### config.mk
export PLATFORM = ihp-sg13g2
export DESIGN_NAME = fetch_stage
export DESIGN_NICKNAME = d
export VERILOG_FILES = /design/src/rtl/fetch_stage.sv
export SDC_FILE = /design/constraint.sdc
export NUM_CORES = 1
export LEC_CHECK = 0
export BUFFER_PORTS_ARGS = -buffer_cell sg13g2_buf_2
export CORE_MARGIN = 35
export CORE_UTILIZATION = 45
export CTS_CLUSTER_DIAMETER = 200
export DETAILED_ROUTE_END_ITERATION = 10
export PLACE_DENSITY = 0.7
export SETUP_SLACK_MARGIN = 0.1
export SYNTH_ARGS = -nofsm -noshare
export SYNTH_HDL_FRONTEND = slang
export SYNTH_SLANG_ARGS = --single-unit
### constraint.sdc
create_clock -name i_clk -period 1.7 [get_ports i_clk]
set_input_delay 0.255 -clock i_clk [delete_from_list [all_inputs] [get_ports i_clk]]
set_output_delay 0.255 -clock i_clk [all_outputs]
set_load 0.02 [all_outputs]
### src/rtl/fetch_stage.sv
// Purpose: RV32I instruction-fetch stage; owns the PC, captures imem data into the IF/ID register.
// Latency: the instruction at o_imem_pc appears on o_id_* one edge later; a redirect target is valid in IF/ID two edges after the redirect.
// Backpressure: i_stall freezes the PC and IF/ID; i_redirect overrides a stall and loads a NOP bubble.
module fetch_stage #(
    parameter logic [31:0] RESET_VEC = 32'h0000_0000,
    parameter logic [31:0] NOP_INSTR = 32'h0000_0013,
    parameter int          CNT_W     = 32
) (
    input  logic             i_clk,
    input  logic             i_rst,
    input  logic             i_stall,
    input  logic             i_redirect,
    input  logic [31:0]      i_redirect_target,
    input  logic [31:0]      i_imem_instr,
    output logic [31:0]      o_imem_pc,
    output logic [31:0]      o_id_pc,
    output logic [31:0]      o_id_pc4,
    output logic [31:0]      o_id_instr,
    output logic             o_id_valid,
    output logic             o_misalign,
    output logic [CNT_W-1:0] o_fetch_cnt,
    output logic [CNT_W-1:0] o_bubble_cnt
);

    // IF/ID pipeline register contents
    typedef struct packed {
        logic [31:0] pc;
        logic [31:0] pc4;
        logic [31:0] instr;
        logic        valid;
    } ifid_t;

    localparam logic [CNT_W-1:0] CNT_ONE = {{(CNT_W-1){1'b0}}, 1'b1};
    localparam ifid_t IFID_BUBBLE = '{pc: 32'h0, pc4: 32'h0, instr: NOP_INSTR, valid: 1'b0};

    logic [31:0]      pc;
    logic [31:0]      pc_plus4;
    ifid_t            ifid;
    logic             misalign;
    logic [CNT_W-1:0] fetch_cnt;
    logic [CNT_W-1:0] bubble_cnt;

    // Sequential PC increment; 32-bit wrap past FFFF_FFFC is intentional.
    assign pc_plus4 = pc + 32'd4;

    // PC, IF/ID and counters: reset > redirect > stall > normal fetch
    always_ff @(posedge i_clk) begin
        if (i_rst) begin
            pc         <= RESET_VEC;
            ifid       <= IFID_BUBBLE;
            misalign   <= 1'b0;
            fetch_cnt  <= '0;
            bubble_cnt <= '0;
        end else if (i_redirect) begin
            // The instruction currently being fetched is squashed, so it is not counted.
            pc         <= {i_redirect_target[31:2], 2'b00};
            ifid       <= IFID_BUBBLE;
            bubble_cnt <= bubble_cnt + CNT_ONE;
            if (i_redirect_target[1:0] != 2'b00) begin
                misalign <= 1'b1;
            end
        end else if (!i_stall) begin
            pc         <= pc_plus4;
            ifid.pc    <= pc;
            ifid.pc4   <= pc_plus4;
            ifid.instr <= i_imem_instr;
            ifid.valid <= 1'b1;
            fetch_cnt  <= fetch_cnt + CNT_ONE;
        end
    end

    assign o_imem_pc    = pc;
    assign o_id_pc      = ifid.pc;
    assign o_id_pc4     = ifid.pc4;
    assign o_id_instr   = ifid.instr;
    assign o_id_valid   = ifid.valid;
    assign o_misalign   = misalign;
    assign o_fetch_cnt  = fetch_cnt;
    assign o_bubble_cnt = bubble_cnt;

endmodule

Yosys cells after proc, flatten, opt, wreduce, memory -nomap -nowiden
Cells that the tools add are included.
Widths: inputs -> output; s select.
- reductions and logical operators: 4
- muxes and demuxes: 2
- add/subtract/negate cells: 3
- equal/unequal tests: 1
- bitwise gates (word level): 2
- operators with widths (kind ; number):
    $add 32x1->32 const B ; 2
    $mux 32 ; 2
    $add 32x3->32 const B ; 1
    $reduce_and 2->1 ; 2
    $ne 2x1->1 const B ; 1
    $not 1->1 ; 2
    $reduce_bool 2->1 ; 1
    $reduce_or 2->1 ; 1
- input port bits: 68
- bits in registers: 194
- output and inout bits: 194
- logic and storage cells: 21

Depth between registers and ports, before layout
Gate-level depths: netlist (run 1).
- depth in word-level cells: 3
- mapped depth: 9

Worst setup path after synthesis (run 1)
No wires, ideal clock.
- path type: reg2reg
- from: register pc[11] (netlist: o_imem_pc[11])
- to: register pc[22] (netlist: o_imem_pc[22])
- arrival time: 1.273 ns
- stages on the path, launching flop included: 9
- slack: 0.298 ns
- library setup time: 0.129 ns
- data required time: 1.571 ns
- clock period less this slack: 1.402 ns
- path buffers: 3
- path through: dfrbpq_1 buf_16 nand4_1 or4_1 buf_4 buf_4 nor3_1 xnor2_1 a21oi_1
- longest elaborated chain between the ends: 3
- RTL lines (item ; RTL line ; text):
    start, declared ; 36 ; logic [31:0] pc;
    start signal, assigned ; 56 ; pc <= {i_redirect_target[31:2], 2'b00};
    start signal, assigned ; 63 ; pc <= pc_plus4;
    $add 32x3->32 ; 44 ; assign pc_plus4 = pc + 32'd4;
    $mux 32 ; 62 ; end else if (!i_stall) begin
    $mux 32 ; 54 ; end else if (i_redirect) begin
No other way between the ends. The select of a mux whose other input is x is not followed.
A chain may end at the register's enable or synchronous reset.

Final worst setup path (run 1)
- from: register pc[5] (netlist: o_imem_pc[5])
- to: register pc[13] (netlist: o_imem_pc[13])
Same word-level chain as after synthesis.

==> results of run 1 <==
-- power groups by stage --
stage	combinational, uW	clock, uW	sequential, uW
finish	610	4170	6180
detailed placement	607	0	6230
CTS	610	4230	6180
floorplan	321	0	6270
global placement	603	0	6230
global route	680	4430	6190
-- layout make-up --
| type | instances | area share, % |
|---|---|---|
| Multi-Input combinational cell | 705 | 30.64 |
| Inverter | 16 | 0.3912 |
| Clock buffer | 49 | 6.756 |
| Clock inverter | 4 | 0.09780 |
| Timing Repair Buffer | 370 | 14.43 |
| Tie cell | 194 | 6.324 |
| Sequential cell | 188 | 41.37 |
-- worst max path at each step --
stage	endpoint	startpoint	slack [ns]	cells past startpoint
after floorplan	o_imem_pc[22]	o_imem_pc[11]	0.30	8
after global placement	o_id_instr[5]	i_redirect	0.19	7
after detailed placement	o_id_pc4[23]	o_imem_pc[5]	0.14	6
after CTS	o_id_pc4[23]	o_imem_pc[5]	0.16	6
after global routing	o_imem_pc[13]	o_imem_pc[5]	0.10	7
final	o_imem_pc[13]	o_imem_pc[5]	0.18	7
-- routing by layer --
layer	track usage, %	vias up
Metal5	0	-
Metal4	0	2
Metal3	13.33	126
Metal2	18.69	3709
Metal1	-	4333
-- sequential cells by signal, summed over array words and instances, names as in the netlist --
name	cells
o_imem_pc	30
o_id_valid	1
o_misalign	1
o_id_pc4	30
o_fetch_cnt	32
o_id_pc	30
o_bubble_cnt	32
o_id_instr	32
-- what timing repair did --
item / CTS / global route
endpoints found under the setup margin: 0 / 16
resized for setup: 0 / 1
hold endpoints to repair: 0 / 0
setup buffers: 0 / 2
-- worst max-delay path: cells and delay by family, from the launching register on --
kind | cells | cell delay [ns]
buf+inv | 2 | 0.27
simple gates | 3 | 0.69
flops | 1 | 0.25
compound gates | 1 | 0.07
xor+xnor | 1 | 0.12
-- cell families (layout without fill, tap and decap cells) --
| group | Yosys count | after routing |
|---|---|---|
| xor gates and xnor gates | 113 | 113 |
| DFF | 188 | 188 |
| other | 2 | 194 |
| buffers and inverters | 116 | 439 |
| AOI/OAI and AO/OA | 178 | 178 |
| and+or+nand+nor | 414 | 414 |
-- stage by stage --
step	utilization, %	worst slack [ns]	power, uW	hold WS (ns)	instances
final	60.59	0.1846	10960	0.06002	1526
after global routing	60.59	0.1037	11300	0.01237	1526
after CTS	60.50	0.1603	11020	0.01358	1524
after global placement	56.35	0.1899	6832	0.2813	1471
after floorplan	-	0.2977	6593	0.3298	1203
after detailed placement	56.35	0.1419	6840	0.2885	1471
-- cells in the final DEF (no fill, tap or decap) --
cell type	count
nor2_1	94
nand2b_1	1
tielo	6
or2_1	3
nor3_2	5
or4_1	1
and3_1	4
nor2b_1	5
nor4_1	8
xnor2_1	52
nand3b_1	3
and4_1	2
inv_1	20
a21oi_1	122
o21ai_1	53
buf_16	16
nand3_1	40
buf_4	4
buf_2	265
and2_1	11
nand2_1	168
dfrbpq_1	188
or3_1	4
nand4_1	33
buf_8	34
a21oi_2	1
nor4_2	8
xor2_1	61
nor3_1	24
tiehi	188
buf_1	100
a221oi_1	2
==> results.md, run 1 <==
- Placer Congestion: 0.5737
- Commonest cells in the netlist: 188 x dfrbpq_1, 168 x nand2_1, 122 x a21oi_1
- Multi-input logic area: slightly below 7000 um2
- GRT overflow: 0
- Final non-filler cell area: 22260 um2
- Slew at the pin closest to its max-slew limit: 0.4029 ns
- Hold Path Depth: 3
- Final setup viols: 0
- Critical path class: flip-flop to flip-flop
- Core Rows: 50
- Clock sink count: 188
- Synth Instances: approximately 1000
- CP cell instances: nand4_1 -> buf_1 -> buf_1 -> nor3_1 -> nor2b_1 -> xnor2_1 -> a21oi_1
- Comb pwr share: approximately 5.6%
- R2R depth: 7
- Sequential fraction of design power: between 50% and 60%
- DP HPWL: 35330 um
- Share of the synthesized area in the top cell type: between 50% and 60%
- Seq/Total Area, Yosys: 53.91%
- Internal: roughly 9100 uW
- Ys Warns: 1
- Share of cells above drive strength 1: 21.82%
- WL Metal2: around 22000 um
- Max-fanout violation count: 1
- Placed inst area: a little over 20000 um2
- Drt wl/cell: 28.02 um
- Arr. time, crit path: 1.76 ns
- Crit start category: flip-flop
- Hold bufs inserted after CTS: 0
- Post-synthesis cell type count: 32
- WL final: 42760 um
- Worst hold start: i_imem_instr[11]
- Most common cell in the netlist: dfrbpq_1
- Net load switching power: ~1800 uW
- Post-synthesis simple-gate area fraction: between 20 and 25%
- Fillers: 1975
- DR WL Metal4: about 790 um
- Residual DRC: 0
- Hold crit path type: input port to flip-flop
- Reg-to-reg critical path startpoint: o_imem_pc[5]
- Period minus WS final: about 1.5 ns
- Top Layer Used: Metal5
- Vias in the first global route: 8521
- RR Endpoint: o_imem_pc[13]
- Most frequent CP cell: buf_1
- GRT Util Overall: 7.880%
- Core Area: 36740 um2
- Initial antenna violation count: 0
- Die Ht: 264.8 um
- Worst min-delay path endpoint: o_id_instr[11]
- Critical Path Max Stage Delay: 0.25 ns
- DR pass1 iterations: 5
- Mapped cell area: 17080 um2
- ANT nets after route: 0
- Clock buffer depth: 3
- Clock transition at path regs: 0.03 ns
- Htree depth: 5
- Metal3 WL post-DR: 20370 um
- Starting Density: 46.49%
- Synth-to-Final Area Change: 30.32%
- R2R Setup Slk: 0.18 ns
- CTS buffer count: between 40 and 50
- Vias: between 8000 and 9000
- Sequential cell area: roughly 9000 um2
- Clock share of power: a little under two fifths
- Mean Syn Cell Area: 16.90 um2
- Die W: 264.8 um
- Max IR drop VDD: ~26 mV
- Failing checks: max-fanout violations
- Vias per cell: 5.354
- Required time worst endpoint: 1.94 ns
- Largest area contributor in the netlist: dfrbpq_1
- Fin. max-slew vios: 0
- Yosys reg bits: 188
- Peak Freq: 659.9 MHz
- Largest family of logic cells by synthesized area: simple AND/OR/NAND/NOR gates
- # IOs: approximately 260
- Pin count of the biggest net entering global routing: 17
- First-pass GRT wire length: roughly 62000 um
- Maximum fanout along the worst path: 8
- DRT iter0 DRCs: 407
- Synth Flop Type: dfrbpq_1
- CTS Root Cell: buf_8
- Fin nets: between 1500 and 2000
- CTS tree: built
- RSZ-0062 raised after global routing: false
- Final hold vios: 0
- Status: finished, violations left
- Critical path capture point type: flip-flop
- Final period util: 89.14%
- Tapcells: 0
- PD cells: 492.5 nW/um2
- Ant diodes: 0
- Die area: 70140 um2
- Slowest cell on crit path: dfrbpq_1
- Synth area leaders: dfrbpq_1 54%, nand2_1 7.1%, a21oi_1 6.5%
- Mux contribution to synthesized area: 0%
- Clock latency at the later pin of the worst-skew pair: 0.38 ns
- Max_cap viols: 0
- I/O Buffers: 255
- Xor/xnor share of the synthesized area: 9.602%
- Relative slew slack: 83.93%
- LEAKAGE: ~1.0 uW
- Sw frac: 16.76%
- Setup TNS: 0 ns
- Compound-gate portion of the synthesized area: about a tenth
- Post-route clock skew: 0.009150 ns
Note: power is estimated with default switching activity, not from simulation.
==> run 2: changes to the inputs <==
- clock period: 1.7 -> 1.6 ns (I/O delays scaled with it)
==> run 2 against run 1 <==
  * The run still ends with max-fanout violations unresolved
  * Final cell count is 1.3% higher
  * Non-clock buffer count is 20 higher
  * Maximum frequency is 6.6% higher
  * Cell area is 0.76% higher
  * Clock power is 6.2% higher
  * Critical path depth is 1 lower
  * Combinational power is 9.0% higher
  * Sequential power is 6.1% higher
  * Register-to-register slack hardly changed
  * Flip-flop and latch count stayed put
  * Global-route usage is 0.054 points higher
  * Critical path type unchanged
  * Largest cell class unchanged
==> results.md, run 2 (synthesis gave the netlist of run 1 again) <==
- DP HPWL: 35610 um (+0.78%)
- Starting Density: 46.49% (unchanged)
- Max IR drop VDD: 11.54 mV (-55%)
- CTS buffer count: 49 (unchanged)
- Metal3 usage: 13.48% (+0.15 points)
- Arr. time, crit path: 1.68 ns (-0.08 ns)
- Max_cap viols: 0 (unchanged)
- Synth-to-Final Area Change: 31.31%
- GRT overflow: 0 (unchanged)
- Worst Path Buf+Inv: 1 (-1)
- Worst slack, placed: 0.1155 ns (-0.02636 ns)
- Crit start category: flip-flop
- Share of cells above drive strength 1: 21.73% (-0.088 points)
- Final hold vios: 0 (unchanged)
- Final period util: 88.84% (-0.31 points)
- CP cell instances: nand4_1 -> or4_1 -> buf_1 -> nor4_1 -> xnor2_1 -> a21oi_1
- Placer Congestion: 0.5744 (+0.12%)
- GRT Util Overall: 7.934% (+0.054 points)
- Peak Freq: 703.5 MHz (+6.6%)
- Die Ht: 264.8 um (unchanged)
- Die area: 70140 um2 (unchanged)
- Critical path capture point type: flip-flop
- Hold crit path type: input port to flip-flop
- Failing checks: max-fanout violations
- Pin count of the biggest net entering global routing: 17 (unchanged)
- Max-fanout violation count: 1 (unchanged)
- Residual DRC: 0 (unchanged)
- DRT iter0 DRCs: 391 (-3.9%)
- I/O Buffers: 255 (unchanged)
- Post-route clock skew: 0.009106 ns (-0.00004374 ns)
- Hold slack final: 0.04418 ns (-0.01583 ns)
- Internal: 9706 uW (+6.4%)
- CP delay by family, top: simple AND/OR/NAND/NOR gates
- Tapcells: 0 (unchanged)
- WL final: 42880 um (+0.27%)
- CTS tree: built
- LEAKAGE: 1.012 uW (-0.70%)
- Comb pwr share: 5.7% (about the same)
- Slew at the pin closest to its max-slew limit: 0.3234 ns (-0.07949 ns)
- Vias: 8185 (+0.18%)
- Maximum fanout along the worst path: 7 (-1)
- Slowest cell on crit path: or4_1
- Drt wl/cell: 27.74 um (-1.0%)
- Htree depth: 5 (unchanged)
- Fin nets: 1612 (+1.3%)
- Setup TNS: 0 ns (unchanged)
- Grt Metal2 use: 18.75% (+0.061 points)
- Status: finished, violations left
- Commonest cells after routing, fill and taps aside: 269 x buf_2, 188 x dfrbpq_1, 188 x tiehi, 168 x nand2_1, 122 x a21oi_1
- Vias in the first global route: 8599 (+0.92%)
- First-pass GRT wire length: 62600 um (+0.53%)
- Clock buffer depth: 3 (unchanged)
- Slack of the critical path: 0.1786 ns (-0.005959 ns)
- Period minus WS final: 1.421 ns (-0.09404 ns)
- Vias per cell: 5.294 (-1.1%)
- Clock share of power: 38.0% (about the same)
- Final setup viols: 0 (unchanged)
- CTS Root Cell: buf_8
- Sw frac: 16.74% (-0.023 points)
- Critical path class: flip-flop to flip-flop
- Core Rows: 50 (unchanged)
- Ant diodes: 0 (unchanged)
- Dpl cells: 1489 (+1.2%)
- Core Area: 36740 um2 (unchanged)
- Sequential fraction of design power: 56.3% (about the same)
- # IOs: 262 (unchanged)
- Critical Path Max Stage Delay: 0.36 ns (+0.11 ns)
- Initial antenna violation count: 0 (unchanged)
- Metal4 GRT Util: 0% (unchanged)
- GR peak layer: Metal2
- Die W: 264.8 um (unchanged)
- Net load switching power: 1951 uW (+6.2%)
- DR pass1 iterations: 4 (-1)
- Hold bufs inserted after CTS: 0 (unchanged)
- RSZ-0062 raised after global routing: false
- Clock transition at path regs: 0.03 ns (about the same)
- Finished Layout Cells: 1546 (+1.3%)
- Fin. max-slew vios: 0 (unchanged)
- PD cells: 519.7 nW/um2 (+5.5%)
- Relative slew slack: 87.10% (+3.2 points)
- Most common cell after layout, fill and taps aside: buf_2
- Clock sink count: 188 (unchanged)
- Required time worst endpoint: 1.86 ns (-0.08 ns)
- ANT nets after route: 0 (unchanged)
- Clock latency at the later pin of the worst-skew pair: 0.38 ns (about the same)
-- run 2: worst min-delay path: stages --
cell and delay (ns):
buf_2 0.06, nand2_1 0.03, a21oi_1 0.05
-- run 2: cell type report --
class                           instances  area [um2]
Clock buffer                           49        1504
Clock inverter                          4       21.77
Fill cell                            1981       14310
Inverter                               16       87.09
Multi-Input combinational cell        705        6809
Sequential cell                       188        9210
Tie cell                              194        1408
Timing Repair Buffer                  390        3391
-- run 2: through the flow --
stage | util (%) | instance area [um2] | total power (uW)
floorplan | - | 18480 | 7005
global placement | 56.81 | 20870 | 7270
detailed placement | 56.81 | 20870 | 7278
CTS | 60.96 | 22400 | 11720
global route | 61.05 | 22430 | 12020
finish | 61.05 | 22430 | 11660
-- run 2: power by group through the flow --
stage	Combinational (uW)	Clock (uW)	Sequential, uW
final	665	4430	6560
after global routing	743	4710	6570
after CTS	666	4490	6560
after detailed placement	662	0	6620
after global placement	658	0	6610
after floorplan	341	0	6660
-- run 2: worst paths after layout --
path                                  startpoint             end  slack, ns  depth (start not counted)
worst max-delay path                o_imem_pc[4]   o_imem_pc[29]       0.18                          6
worst max register to register      o_imem_pc[4]   o_imem_pc[29]       0.18                          6
worst min register to register    o_id_instr[27]  o_id_instr[27]       0.30                          2
worst min-delay path            i_imem_instr[27]  o_id_instr[27]       0.04                          3
-- run 2: timing repair --
| item | 4_1_cts | 5_1_grt |
|---|---|---|
| setup endpoints to repair | 0 | 10 |
| resized for setup | 0 | 1 |
| setup buffers | 0 | 4 |
-- run 2: metal layers --
| metal | part of all wire (%) | routed length, um | vias to the layer above |
|---|---|---|---|
| Metal1 | - | - | 4382 |
| Metal2 | 51 | 21820 | 3687 |
| Metal3 | 47 | 20260 | 116 |
| Metal4 | 1.9 | 801 | 0 |
| Metal5 | 0 | 0 | - |
==> run 3: changes to the inputs <==
- BUFFER_PORTS_ARGS: -buffer_cell sg13g2_buf_2 -> not set
- DONT_BUFFER_PORTS: not set -> 1
- PLACE_DENSITY: 0.7 -> not set
==> run 3 against run 2 <==
  * The run ends with negative hold slack, max-fanout violations unresolved
  * Global-route usage barely moved
  * Sequential share of layout area up 2.8 points
  * Worst hold slack worse by 0.088 ns
  * Maximum frequency is 0.31% higher
  * First-iteration DRC count increased by 25%
  * Wire length up 0.42%
  * Clock power is essentially flat
  * Core utilization decreased by 3.9 points
  * Sequential power rose by 0.9%
  * Largest cell class unchanged
  * Highest routed layer is now Metal5
==> results.md, run 3 (synthesis gave the netlist of run 1 again) <==
- Clock latency at the later pin of the worst-skew pair: 0.37 ns (about the same)
- Post-route clock skew: 0.005256 ns (-0.003851 ns)
- Htree depth: 5 (unchanged)
- Gates resized, CTS repair: 0 (unchanged)
- Setup TNS: 0 ns (unchanged)
- GRT Util Overall: 7.920% (-0.014 points)
- Critical Path Start: o_imem_pc[5]
- Reg-to-reg critical path startpoint: o_imem_pc[5]
- CTS Root Cell: buf_8
- Placer Congestion: 0.5805 (+1.1%)
- GRT overflow: 0 (unchanged)
- R2R depth: 6 (unchanged)
- Share of cells above drive strength 1: 5.564% (-16 points)
- Ant diodes: 0 (unchanged)
- Commonest cells after routing, fill and taps aside: 188 x dfrbpq_1, 188 x tiehi, 168 x nand2_1, 122 x a21oi_1, 121 x buf_1
- Worst Path Buf+Inv: 1 (unchanged)
- Synth-to-Final Area Change: 22.96%
- LEAKAGE: 1.087 uW (+7.5%)
- I/O Buffers: 0 (-100%)
- Crit start category: flip-flop
- Worst slack, placed: 0.1577 ns (+0.04219 ns)
- Final core utilization: 57.17% (-3.9 points)
- RSZ-0062 raised after global routing: false
- Fillers: 1984 (+0.15%)
- Initial antenna violation count: 0 (unchanged)
- Clock sink count: 188 (unchanged)
- Final hold vios: 67 (+67)
- WL final: 43060 um (+0.42%)
- Clock buffer depth: 3 (unchanged)
- CTS tree: built
- Critical path class: flip-flop to flip-flop
- Final setup viols: 0 (unchanged)
- Fin. max-slew vios: 0 (unchanged)
- # IOs: 262 (unchanged)
- Placed inst area: 18520 um2 (-11%)
- First-pass GRT wire length: 61550 um (-1.7%)
- Tapcells: 0 (unchanged)
- PD cells: 551.6 nW/um2 (+6.1%)
- Vias: 7659 (-6.4%)
- Vias per cell: 5.682 (+7.3%)
- Fin nets: 1414 (-12%)
- DP HPWL: 33500 um (-5.9%)
- Die Ht: 264.8 um (unchanged)
- Hold Path Depth: 1 (-2)
- Period minus WS final: 1.417 ns (-0.004419 ns)
- Slew at the pin closest to its max-slew limit: 0.3135 ns (-0.009868 ns)
- CTS buffer count: 49 (unchanged)
- Pin count of the biggest net entering global routing: 89 (+72)
- Failing checks: negative hold slack, max-fanout violations
- Maximum fanout along the worst path: 8 (+1)
- Relative slew slack: 87.50% (+0.39 points)
- Hold slack final: -0.04423 ns (-0.08841 ns)
- Peak Freq: 705.7 MHz (+0.31%)
- Max_cap viols: 0 (unchanged)
- Worst min-delay path endpoint: o_imem_pc[4]
- Slack of the critical path: 0.1831 ns (+0.004419 ns)
- Die W: 264.8 um (unchanged)
- Clock transition at path regs: 0.03 ns (about the same)
- Starting Density: 46.49% (unchanged)
- DR pass1 iterations: 5 (+1)
- Max-fanout violation count: 1 (unchanged)
- Arr. time, crit path: 1.66 ns (-0.02 ns)
- Worst hold start: i_rst
- CP cell instances: nand4_1 -> or4_1 -> buf_2 -> nor4_1 -> xnor2_1 -> a21oi_1
- Core Area: 36740 um2 (unchanged)
- RR Endpoint: o_id_pc4[23]
- Core Rows: 50 (unchanged)
- Required time worst endpoint: 1.85 ns (about the same)
- ANT nets after route: 0 (unchanged)
- Drt wl/cell: 31.94 um (+15%)
- Hold crit path type: input port to flip-flop
- Vias in the first global route: 7639 (-11%)
- Max IR drop VDD: 11.73 mV (+1.7%)
- Critical Path Max Stage Delay: 0.37 ns (about the same)
- R2R Setup Slk: 0.18 ns (about the same)
- CP delay by family, top: simple AND/OR/NAND/NOR gates
- Die area: 70140 um2 (unchanged)
- Slowest cell on crit path: or4_1
- Status: finished, violations left
- DRT iter0 DRCs: 490 (+25%)
- Final period util: 88.56% (-0.28 points)
- Critical path capture point type: flip-flop
- Residual DRC: 0 (unchanged)
- Final non-filler cell area: 21010 um2 (-6.4%)
run 3: through the flow:
step / power (uW) / hold WS (ns) / std cells
3_5_place_dp: 7088 / 0.3567 / 1235
4_1_cts: 11640 / 0.004246 / 1346
5_1_grt: 11930 / 0.001523 / 1348
2_1_floorplan: 7005 / 0.3298 / 1203
6_report: 11590 / -0.04423 / 1348
3_3_place_gp: 7082 / 0.3452 / 1235
run 3: worst max-delay path by stage:
stage	end	cells after the start	slack (ns)
global placement	o_fetch_cnt[21]	6	0.15
detailed placement	o_fetch_cnt[30]	6	0.16
global route	o_fetch_cnt[30]	6	0.11
floorplan	o_imem_pc[22]	8	0.20
CTS	o_id_pc4[23]	6	0.16
finish	o_id_pc4[23]	6	0.18
run 3: layout make-up:
| class | count | area [um2] | area share (%) |
|---|---|---|---|
| Clock buffer | 49 | 1504 | 7.161 |
| Clock inverter | 4 | 21.77 | 0.1037 |
| Inverter | 16 | 87.09 | 0.4146 |
| Multi-Input combinational cell | 705 | 6809 | 32.42 |
| Sequential cell | 188 | 9210 | 43.85 |
| Tie cell | 194 | 1408 | 6.703 |
| Timing Repair Buffer | 192 | 1965 | 9.355 |
run 3: power breakdown:
part           switching, uW  internal (uW)
clock                   1470           2970
sequential               115           6500
combinational            328            193
total                   1920           9670
run 3: worst reg2reg max path, stage delays in order, from the launching register on:
cell and delay [ns]:
dfrbpq_1 0.18, nand4_1 0.17, or4_1 0.37, buf_2 0.17, nor4_1 0.19, xnor2_1 0.13, a21oi_1 0.08
run 3: what timing repair did:
item | in CTS | in global routing
endpoints found under the setup margin | 0 | 5
setup buffers | 0 | 2
hold endpoints to repair | 56 | 0
hold buffers | 58 | 0
run 3: metal layers:
layer   wire [um]  global-route usage, %  up-vias
Metal1          -                      -     3995
Metal2      22660                  19.28     3550
Metal3      19720                  13.01      110
Metal4        602                      0        4
Metal5         77                      0        -
